==> config.mk <==
export PLATFORM = asap7
export DESIGN_NAME = fifo_mac_reader
export DESIGN_NICKNAME = d
export VERILOG_FILES = /design/src/rtl/fifo_mac_reader.sv
export SDC_FILE = /design/constraint.sdc
export NUM_CORES = 1
export LEC_CHECK = 0
export ABC_AREA = 1
export BUFFER_PORTS_ARGS = -buffer_cell BUFx2_ASAP7_75t_R
export CORE_MARGIN = 0.75
export CORE_UTILIZATION = 34
export CORNER = TC
export DETAILED_ROUTE_END_ITERATION = 16
export GPL_TIMING_DRIVEN = 1
export SYNTH_ARGS = -nofsm -noshare
export SYNTH_HDL_FRONTEND = slang
export SYNTH_SLANG_ARGS = --single-unit
export TNS_END_PERCENT = 20
==> constraint.sdc <==
# times in ps, capacitances in fF
create_clock -name clk -period 732 [get_ports clk]
set_clock_uncertainty 5 [all_clocks]
set_input_delay 36.6 -clock clk [delete_from_list [all_inputs] [get_ports clk]]
set_output_delay 36.6 -clock clk [all_outputs]
set_load 5 [all_outputs]
==> src/rtl/fifo_mac_reader.sv <==
// Streams LEN operand pairs out of two registered-output FIFOs and accumulates
// their unsigned dot product into acc_out, pulsing done once the job completes.
//
//  state  | meaning
//  -------+------------------------------------------------------------
//  S_IDLE | waiting for start; clr may zero the accumulator; result held
//  S_RUN  | issuing paired reads and accumulating returned products
//  S_DONE | one-cycle completion pulse, acc_out holds the final sum
module fifo_mac_reader #(
    parameter int DATA_WIDTH = 8,
    parameter int ACC_WIDTH  = 24,
    parameter int LEN        = 8
) (
    input  logic                  clk,
    input  logic                  rst_n,
    input  logic                  start,
    input  logic                  clr,
    input  logic                  a_empty,
    input  logic                  b_empty,
    input  logic [DATA_WIDTH-1:0] a_data,
    input  logic [DATA_WIDTH-1:0] b_data,
    output logic                  a_rden,
    output logic                  b_rden,
    output logic [ACC_WIDTH-1:0]  acc_out,
    output logic                  busy,
    output logic                  done
);

    typedef enum logic [1:0] {
        S_IDLE = 2'd0,
        S_RUN  = 2'd1,
        S_DONE = 2'd2
    } state_t;

    localparam logic [7:0] LEN_C = 8'(LEN);

    state_t                  state;
    state_t                  state_nxt;
    logic [7:0]              issue_left;
    logic [7:0]              acc_left;
    logic                    pending;
    logic                    rd_ok;
    logic                    last_acc;
    logic [2*DATA_WIDTH-1:0] product;
    logic [ACC_WIDTH-1:0]    product_ext;
    logic [ACC_WIDTH-1:0]    acc_q;

    // Both strobes come from one term so the FIFOs can never drift apart.
    assign rd_ok    = (state == S_RUN) && !a_empty && !b_empty && (issue_left != 8'd0);
    assign a_rden   = rd_ok;
    assign b_rden   = rd_ok;
    assign last_acc = pending && (acc_left == 8'd1);

    assign product     = a_data * b_data;
    assign product_ext = ACC_WIDTH'(product);

    always_comb begin
        state_nxt = state;
        case (state)
            S_IDLE:  if (start) state_nxt = S_RUN;
            S_RUN:   if (last_acc) state_nxt = S_DONE;
            S_DONE:  state_nxt = S_IDLE;
            default: state_nxt = S_IDLE;
        endcase
    end

    always_ff @(posedge clk or negedge rst_n) begin
        if (!rst_n) begin
            state <= S_IDLE;
        end else begin
            state <= state_nxt;
        end
    end

    // Down-counters: issue_left gates new reads, acc_left reaching 1 with a
    // product pending marks the final accumulation.
    always_ff @(posedge clk or negedge rst_n) begin
        if (!rst_n) begin
            issue_left <= 8'd0;
            acc_left   <= 8'd0;
            pending    <= 1'b0;
            acc_q      <= '0;
        end else if (state == S_IDLE) begin
            pending <= 1'b0;
            if (start) begin
                acc_q      <= '0;
                issue_left <= LEN_C;
                acc_left   <= LEN_C;
            end else if (clr) begin
                acc_q <= '0;
            end
        end else begin
            pending <= rd_ok;
            if (rd_ok) begin
                issue_left <= issue_left - 8'd1;
            end
            if (pending) begin
                acc_q    <= acc_q + product_ext;
                acc_left <= acc_left - 8'd1;
            end
        end
    end

    assign acc_out = acc_q;
    assign busy    = (state == S_RUN);
    assign done    = (state == S_DONE);

endmodule

==> run metrics, run 1 <==
run status=finished clean; CTS Buffer Depth=2; main flop type after synthesis=DFFASRHQNx1; Post-Syn Area=69.4 um^2; DR vias=4661; Worst path max stage delay=75 ps; ANT cells=0; clock root buffer=BUFx4; CP most frequent cell=FAx1; Finished Cell Area=76.7 um^2; Antenna Nets Post-Route=0; max cap viols=0; Yosys cell types=34; power per cell area=11300 nW/um^2; I/O pin count=50; global-route wire length before repair=2200 um; WP buf/inv=3; count leader, synth=INVx1; syn_area_per_cell=0.121 um^2; Clk pin slew, worst setup/hold paths=26 ps; PortBufs=49; initial core utilization=0.347; area grow syn2layout=10.6%; Layout Utilization=0.383; # Post-CTS Setup Buffers=0; M4 Wirelength=94 um; Detail Placement HPWL=1070 um; delay-heaviest family, CP=adder cells; TritonCTS clock tree=done; hold_buf cts=0; critical path capture point type=flop; Max transition margin=0.368; GP Congestion=0.556; number of global-route vias before repair=4684; Peak Freq=1630 MHz; CP Cell Sequence=FAx1 > FAx1 > INVx1 > FAx1 > INVx1 > FAx1 > NOR2x1 > INVx1 > AOI21x1 > OAI21x1 > OAI21x1 > NAND3x2 > AOI21x1 > OAI21x1 > NOR3x1 > AND2x4 > NOR2x2; gr ovfl total=0; H-tree Lvls=2; Worst Max-Slew Pin Slew=202 ps; fin crit share=0.839; first-pass iteration count of the detailed router=3; crit path DAT=651 ps; largest net degree at the start of global routing=44; Worst Path Max Fanout=4; Worst path slowest cell=DFFASRHQNx1; RSZ-0062 raised after global routing=false; Min-Delay Path Class=input port to asynchronous set/reset pin; fill count=1014; Crit Path Class=flop to flop; Routed WL=1300 um; CP Data Required Time=769 ps; wl on M2=524 um; final worst slack=118 ps; fin crit period=614 ps; Leakage=0.0497 uW; synthesis-stage register bit count=43; # resized after CTS=0; Post-Synthesis Cells=571; hold slack final=4.24 ps; crit start category=flop; final setup vio count=0; via/cell ratio=6.20; Routed wire per std cell=1.73 um; M3 wire len=659 um; Placement Cell Area=75.9 um^2; Die X=15.8 um; Iteration-0 DRC Markers=86; CTS Buf Count=5; Final nets=716; Async S/R FF share, synth=1.00; DRC=0; top cell type's share of synthesized area=0.235; leading area contributor after synthesis=DFFASRHQNx1; clock sink count=43; row count=52; layout cell share with drive strength beyond 1=0.278; VDD IR-drop max=4.17 mV; TNS Setup=0 ps; Synth top cells by count=116 x INVx1, 60 x NAND2x1, 58 x AND2x2; DP Worst Slack=98.8 ps; Clock Latency Late Sink=59 ps; top post-synthesis cells by area=DFFASRHQNx1 24%, FAx1 14%, XOR2x2 8.6%, NAND2x1 7.6%, AND2x2 7.3%; final hold vios=0; Die Span Y=15.8 um; DIE AREA=249 um^2; Seq/Total Area, Yosys=0.235; Total Routing Usage GR=0.0674; Slew Limit Fails=0; Yosys Warn Count=1; Core Area=200 um^2
[routing by layer]
layer / track usage / part of all wire
M7: 0 / 0
M6: 0 / 0
M5: 0.0126 / 0.018
M4: 0.0166 / 0.072
M3: 0.141 / 0.51
M2: 0.157 / 0.40
[stage by stage]
stage	instances	total power, uW
after floorplan	613	760
after global placement	744	828
after detailed placement	744	831
after CTS	752	873
after global routing	752	909
final	752	867
[worst register-to-register path, stage delays in order (launching register included)]
cell         delay, ps
DFFASRHQNx1         75
FAx1                68
FAx1                52
INVx1               19
FAx1                41
INVx1               19
FAx1                58
NOR2x1              36
INVx1               25
AOI21x1             15
OAI21x1             18
OAI21x1             29
NAND3x2             23
AOI21x1             18
OAI21x1             29
NOR3x1              25
AND2x4              30
NOR2x2               9
[final cells by class]
type / instances / area, um^2 / area share
clock inverter: 2 / 0.146 / 0.00190
sequential: 43 / 16.3 / 0.213
tie: 43 / 1.88 / 0.0245
inverter: 120 / 5.31 / 0.0692
timing repair buffer: 49 / 3.57 / 0.0466
clock buffer: 6 / 0.583 / 0.00761
multi-input combinational: 385 / 45.9 / 0.598
tap: 104 / 3.03 / 0.0396
[state kept, by name, summed over array words and instances, names as in the netlist]
name and cells:
acc_left 8, acc_out 24, issue_left 8, pending 1, state 2
[placed cells by master, fill, tap and decap left out, types with 3 or more instances in the layout]
cell,instances
XOR2x2,37
AO21x1,30
AOI21x1,19
BUFx4,5
BUFx2,50
NOR3x1,3
NAND2x2,3
OAI22x1,8
INVx2,4
OA21x2,6
OR2x2,4
AND3x1,14
TIEHIx1,43
AO32x1,8
NAND3x1,4
FAx1,47
INVx1,116
OR3x1,6
OAI21x1,20
AND2x2,58
NAND2x1,60
AO22x1,8
DFFASRHQNx1,43
NOR2x1,38
[cell families after synthesis]
logic type,Yosys count,synth area share
AND/OR/NAND/NOR,196,0.268
buffers and inverters,142,0.103
AO/OA/AOI/OAI,101,0.161
adder cells (fa/ha/maj),49,0.142
flip-flops,43,0.235
XOR/XNOR,39,0.0902
other,1,0.000631
[report_power, final]
group | total (uW) | switching (uW) | internal [uW]
Sequential | 129 | 26.1 | 103
Combinational | 698 | 398 | 301
Clock | 39.2 | 24.3 | 14.9
Total | 867 | 448 | 419
[path summary, 6_finish.rpt]
kind,from,slack (ps),cells after the start,endpoint
max,acc_out[6],118,17,acc_out[23]
min,rst_n,4,1,issue_left[6]
max reg2reg,acc_out[6],118,17,acc_out[23]
min reg2reg,acc_out[2],51,1,acc_out[2]
max in group asynchronous,rst_n,674,1,acc_out[2]
min in group clk,clr,5,3,acc_out[21]
Power figures use the tool's default switching activity.
==> inputs of run 2 (changes only) <==
==> constraint.sdc (replaced) <==
# times in ps, capacitances in fF
create_clock -name clk -period 620 [get_ports clk]
set_clock_uncertainty 5 [all_clocks]
set_input_delay 31 -clock clk [delete_from_list [all_inputs] [get_ports clk]]
set_output_delay 31 -clock clk [all_outputs]
set_load 5 [all_outputs]
==> run metrics, run 2 (synthesized netlist as in run 1, its figures left out) <==
Clock Latency Late Sink=58 ps (about the same); clock root buffer=BUFx4; Critical R2R Capture=acc_out[18]; fin crit share=0.944 (+0.106); run status=finished clean; crit path DAT=620 ps (-30 ps); VDD IR-drop max=4.41 mV (+5.7%); DR vias=4781 (+2.6%); Peak Freq=1710 MHz (+4.9%); Worst Path Max Fanout=3 (-1); via/cell ratio=6.13 (-1.1%); TritonCTS clock tree=done; I/O pin count=50 (unchanged); grt M3 use=0.149 (+0.00790); RSZ-0062 raised after global routing=false; area grow syn2layout=14.7%; Core Area=200 um^2 (unchanged); GP Congestion=0.541 (-2.8%); Routed WL=1350 um (+3.8%); TNS Setup=0 ps (unchanged); Total Routing Usage GR=0.0697 (+0.00226); DIE AREA=249 um^2 (unchanged); layout cell share with drive strength beyond 1=0.308 (+0.0299); Min-Delay Path Class=input port to asynchronous set/reset pin; Antenna Nets Post-Route=0 (unchanged); Clk pin slew, worst setup/hold paths=24 ps (about the same); largest net degree at the start of global routing=44 (unchanged); row count=52 (unchanged); crit start category=flop; multi-input logic area=45.9 um^2 (unchanged); FF+latch area=16.3 um^2 (unchanged); final hold vios=0 (unchanged); placed instance count=769 (+3.4%); RR Startpoint=acc_out[2]; max reg flops=24 (unchanged); DRC=0 (unchanged); most frequent cells in the layout=116 x INVx1, 60 x NAND2x1, 58 x AND2x2, 51 x BUFx2, 47 x FAx1; first-pass iteration count of the detailed router=2 (-1); M2 GRT Util=0.159 (+0.00242); final setup vio count=0 (unchanged); ANT cells=0 (unchanged); Routed wire per std cell=1.73 um (+0.11%); Max transition margin=0.372 (+0.00383); Die X=15.8 um (unchanged); initial core utilization=0.347 (unchanged); Crit Path Class=flop to flop; Worst R2R Setup Slack=35 ps (-84 ps); CTS Buffer Depth=2 (unchanged); Die Span Y=15.8 um (unchanged); PortBufs=49 (unchanged); max cap viols=0 (unchanged); CTS Buf Count=5 (unchanged); power per cell area=13700 nW/um^2 (+21%); critical path capture point type=flop; Detail Placement HPWL=1120 um (+4.6%); Finished Layout Cells=780 (+3.7%); Leakage=0.0536 uW (+7.8%); number of global-route vias before repair=4786 (+2.2%); Slew Limit Fails=0 (unchanged); H-tree Lvls=2 (unchanged); clock sink count=43 (unchanged); Worst Max-Slew Pin Slew=201 ps (-1.22 ps); fill count=1034 (+2.0%); global-route wire length before repair=2260 um (+2.9%); Iteration-0 DRC Markers=142 (+65%); Final nets=744 (+3.9%); # resized after CTS=0 (unchanged); busiest grt layer=M2; most common cell after layout, fill and taps aside=INVx1; Tot Pwr=1090 uW (+26%); CP Data Required Time=655 ps (-114 ps); fin crit period=585 ps (-28.5 ps); reg2reg path depth=16 (-1); gr ovfl total=0 (unchanged); grt M4 use=0.0155 (-0.00112)
-- run 2: cell count changes in the layout (fill, tap and decap cells not counted), sizes merged --
| cell | delta |
|---|---|
| BUF | +30 |
| INV | -2 |
-- run 2: per-stage QoR --
| step | worst slack, ps | area [um^2] | utilization | hold slack (ps) |
|---|---|---|---|---|
| after floorplan | 33.1 | 71.2 | - | 4.84 |
| after global placement | 7.73 | 78.2 | 0.391 | 51.8 |
| after detailed placement | -1.55 | 78.2 | 0.391 | 53.2 |
| after CTS | 21.6 | 79.5 | 0.397 | 5.70 |
| after global routing | 1.21 | 79.5 | 0.397 | 7.21 |
| final | 34.7 | 79.5 | 0.397 | 1.71 |
-- run 2: routing by layer --
metal / share of wire / routed length, um
M6: 0 / 0
M2: 0.38 / 519
M3: 0.52 / 708
M4: 0.075 / 101
M5: 0.016 / 22
M7: 0 / 0
-- run 2: power breakdown --
part	leakage [uW]	internal [uW]	switching [uW]	total [uW]
logic	0.0451	394	479	873
registers	0.00697	122	31.2	153
clock network	0.00152	34.8	27.4	62.2
total	0.0536	550	537	1090
-- run 2: cell type report --
type,count,area share
Clock buffer,8,0.0141
Inverter,120,0.0667
Multi-Input combinational cell,385,0.576
Sequential cell,43,0.205
Tap cell,104,0.0381
Tie cell,43,0.0236
Timing Repair Buffer,77,0.0761
-- run 2: worst max path at each step --
stage | endpoint | cells past startpoint | slack (ps) | from
after floorplan | acc_out[18] | 18 | 33 | b_data[0]
after global placement | acc_out[18] | 18 | 8 | a_data[7]
after detailed placement | acc_out[18] | 18 | -2 | a_data[7]
after CTS | acc_out[18] | 16 | 22 | acc_out[5]
after global routing | acc_out[18] | 16 | 1 | acc_out[2]
final | acc_out[18] | 16 | 35 | acc_out[2]
-- run 2: what timing repair did --
item / CTS / global route
hold buffers: 2 / 0
endpoints found under the setup margin: 0 / 1
endpoints found under the hold margin: 2 / 0
setup buffers: 0 / 1
-- run 2: worst max-delay path, cell delays in order (launching register included) --
cell and delay, ps:
DFFASRHQNx1 67, INVx1 24, FAx1 63, FAx1 75, AND3x1 34, FAx1 38, AOI21x1 31, FAx1 40
INVx1 14, AND2x2 24, OA21x2 29, AOI21x1 22, OAI21x1 18, NAND3x1 23, NAND2x1 17, AO21x1 27
OAI22x1 13
==> inputs of run 3 (changes only) <==
--- a/config.mk
+++ b/config.mk
@@ -5,7 +5,6 @@
 export SDC_FILE = /design/constraint.sdc
 export NUM_CORES = 1
 export LEC_CHECK = 0
-export ABC_AREA = 1
 export BUFFER_PORTS_ARGS = -buffer_cell BUFx2_ASAP7_75t_R
 export CORE_MARGIN = 0.75
 export CORE_UTILIZATION = 34
==> run metrics, run 3 <==
compound-gate portion of the synthesized area=0.133 (-0.0277); Simple-Gate Fraction of Synth Area=0.238 (-0.0294); initial core utilization=0.342 (-0.00434); DP Worst Slack=-48.6 ps (-47.0 ps); number of global-route vias before repair=4910 (+2.6%); largest net degree at the start of global routing=44 (unchanged); Max transition margin=0.364 (-0.00779); DRC=0 (unchanged); delay-heaviest family, CP=adder cells; Crit path depth=14 (-2); Detail Placement HPWL=1160 um (+3.5%); top post-synthesis cells by area=DFFASRHQNx1 24%, FAx1 14%, XNOR2x2 8.1%, AND2x2 7.2%, NAND2x1 5.8%; CTS Buffer Depth=2 (unchanged); fill count=1000 (-3.3%); Seq/Total Area, Yosys=0.241 (+0.00572); most common cell after layout, fill and taps aside=INVx1; largest family of logic cells by synthesized area=simple AND/OR/NAND/NOR gates; Routed WL=1420 um (+5.0%); Worst Path Max Fanout=3 (unchanged); final worst slack=-21.6 ps (-56.3 ps); Slew Limit Fails=0 (unchanged); clock sink count=43 (unchanged); RSZ-0062 raised after global routing=true; synthesis-stage register bit count=43 (unchanged); leading area contributor after synthesis=DFFASRHQNx1; Critical R2R Capture=acc_out[22]; Leakage=0.0623 uW (+16%); Die Span Y=15.6 um (-1.1%); final setup vio count=3 (+3); CP most frequent cell=FAx1; Worst path slowest cell=DFFASRHQNx1; Clock Latency Late Sink=60 ps (+2 ps); DR vias=5078 (+6.2%); xor and xnor area share after synthesis=0.131 (+0.0412); Async S/R FF share, synth=1.00 (unchanged); Antenna Nets Post-Route=0 (unchanged); Crit Path Class=flop to flop; fin crit period=642 ps (+56.3 ps); reg2reg path depth=14 (-2); power per cell area=11800 nW/um^2 (-14%); main flop type after synthesis=DFFASRHQNx1; CP Cell Sequence=FAx1 > FAx1 > XOR2x2 > FAx1 > INVx1 > FAx1 > MAJx2 > OA221x2 > OR5x1 > AND4x1 > OR3x1 > OR5x1 > XNOR2x1 > AND2x4; WP buf/inv=1 (-1); Post-Synthesis Cells=531 (-7.0%); first-pass iteration count of the detailed router=4 (+2); Worst R2R Setup Slack=-22 ps (-56 ps); RR Startpoint=acc_out[5]; top cell type's share of synthesized area=0.241 (+0.00572); most frequent cells in the layout=85 x INVx1, 78 x BUFx3, 56 x AND2x2, 51 x BUFx2, 47 x FAx1; Core Area=198 um^2 (-1.1%); syn_area_per_cell=0.128 um^2 (+5.0%); Yosys cell types=37 (+8.8%); Yosys Warn Count=1 (unchanged); I/O pin count=50 (unchanged); area grow syn2layout=22.2%; Worst path max stage delay=73 ps (-2 ps); max reg flops=24 (unchanged); Iteration-0 DRC Markers=113 (-20%); Final nets=758 (+1.9%); Synth top cells by count=85 x INVx1, 56 x AND2x2, 47 x FAx1; TNS Setup=-36.6 ps (-36.6 ps); run status=finished, violations left; crit start category=flop; post-synthesis adder-cell area fraction=0.171 (+0.0287); PortBufs=49 (unchanged); TritonCTS clock tree=done; DIE AREA=244 um^2 (-2.2%); Die X=15.6 um (-1.1%); hold slack final=-1.34 ps (-3.05 ps); gr ovfl total=0 (unchanged); GP Congestion=0.566 (+4.8%); fin crit share=1.03 (+0.0907); CP Data Required Time=659 ps (+4 ps); H-tree Lvls=2 (unchanged); crit path DAT=680 ps (+60 ps); failing checks=negative hold slack, negative setup slack; row count=52 (unchanged); layout cell share with drive strength beyond 1=0.426 (+0.118); Total Routing Usage GR=0.0737 (+0.00396); max cap viols=0 (unchanged); critical path capture point type=flop; global-route wire length before repair=2320 um (+2.6%); VDD IR-drop max=4.08 mV (-7.4%); clock root buffer=BUFx4; Clk pin slew, worst setup/hold paths=30 ps (+5 ps); Routed wire per std cell=1.79 um (+3.1%); via/cell ratio=6.40 (+4.3%); Post-Syn Area=67.7 um^2 (-2.4%); Peak Freq=1560 MHz (-8.8%); Min-Delay Path Class=input port to asynchronous set/reset pin; count leader, synth=INVx1; ANT cells=0 (unchanged); Tot Pwr=979 uW (-10%); Worst Max-Slew Pin Slew=203 ps (+2.49 ps); CTS Buf Count=5 (unchanged); final hold vios=5 (+5)
## run 3: area by class of cell
cell class              count  area, um^2  share of cell area
flip-flops and latches     43        16.3               0.197
multi-input cells         377        45.7               0.553
clock buffers               5       0.510             0.00617
clock inverters             3       0.292             0.00352
inverters                  85        3.72              0.0449
repair buffers            134        11.3               0.136
well taps                 104        3.03              0.0367
tie cells                  43        1.88              0.0227
## run 3: kinds of logic after synthesis
logic type,after synthesis
and+or+nand+nor,179
buffers and inverters,110
AOI/OAI and AO/OA,81
adders and majority gates,62
xor gates and xnor gates,55
DFF,43
other,1
## run 3: timing repair
action                                 CTS  global route
setup endpoints to repair               11            11
gates cloned                             0             0
gates resized for setup                  0             2
setup buffers                            6             2
endpoints found under the hold margin    2             0
pin swaps                                9            17
hold buffers                             2             0
## run 3: layer usage
metal / GRT usage / up-vias / routed length, um
M1: - / 1855 / -
M2: 0.167 / 2935 / 536
M3: 0.157 / 249 / 740
M4: 0.0183 / 39 / 108
M5: 0.0153 / 0 / 32
M6: 0 / 0 / 0
M7: 0 / - / 0
## run 3: stage by stage
stage | cells | instance area [um^2] | utilization
final | 794 | 82.7 | 0.418
after global placement | 776 | 81.0 | 0.409
after floorplan | 573 | 69.6 | -
after CTS | 792 | 82.4 | 0.417
after global routing | 794 | 82.7 | 0.418
after detailed placement | 776 | 81.0 | 0.409
## run 3: worst max path at each step
stage | slack [ps] | start | end
6_report | -22 | acc_out[5] | acc_out[22]
5_1_grt | -44 | acc_out[5] | acc_out[22]
2_1_floorplan | -32 | acc_out[5] | acc_out[22]
3_3_place_gp | -48 | a_data[5] | acc_out[22]
3_5_place_dp | -49 | a_data[4] | acc_out[22]
4_1_cts | -24 | acc_out[5] | acc_out[22]
## run 3: power breakdown
part | internal [uW] | switching (uW) | total (uW) | leakage (uW)
Combinational | 434 | 364 | 797 | 0.0546
Clock | 17.6 | 33.0 | 50.6 | 0.000955
Sequential | 106 | 24.3 | 131 | 0.00676
Total | 558 | 421 | 979 | 0.0623
## run 3: worst reg2reg max path: cells and delay by family (launching register included)
kind / cells / stage delay [ps]
xor gates and xnor gates: 2 / 56
DFF: 1 / 73
adders and majority gates: 5 / 271
buffers and inverters: 1 / 23
and+or+nand+nor: 5 / 161
AOI/OAI and AO/OA: 1 / 36
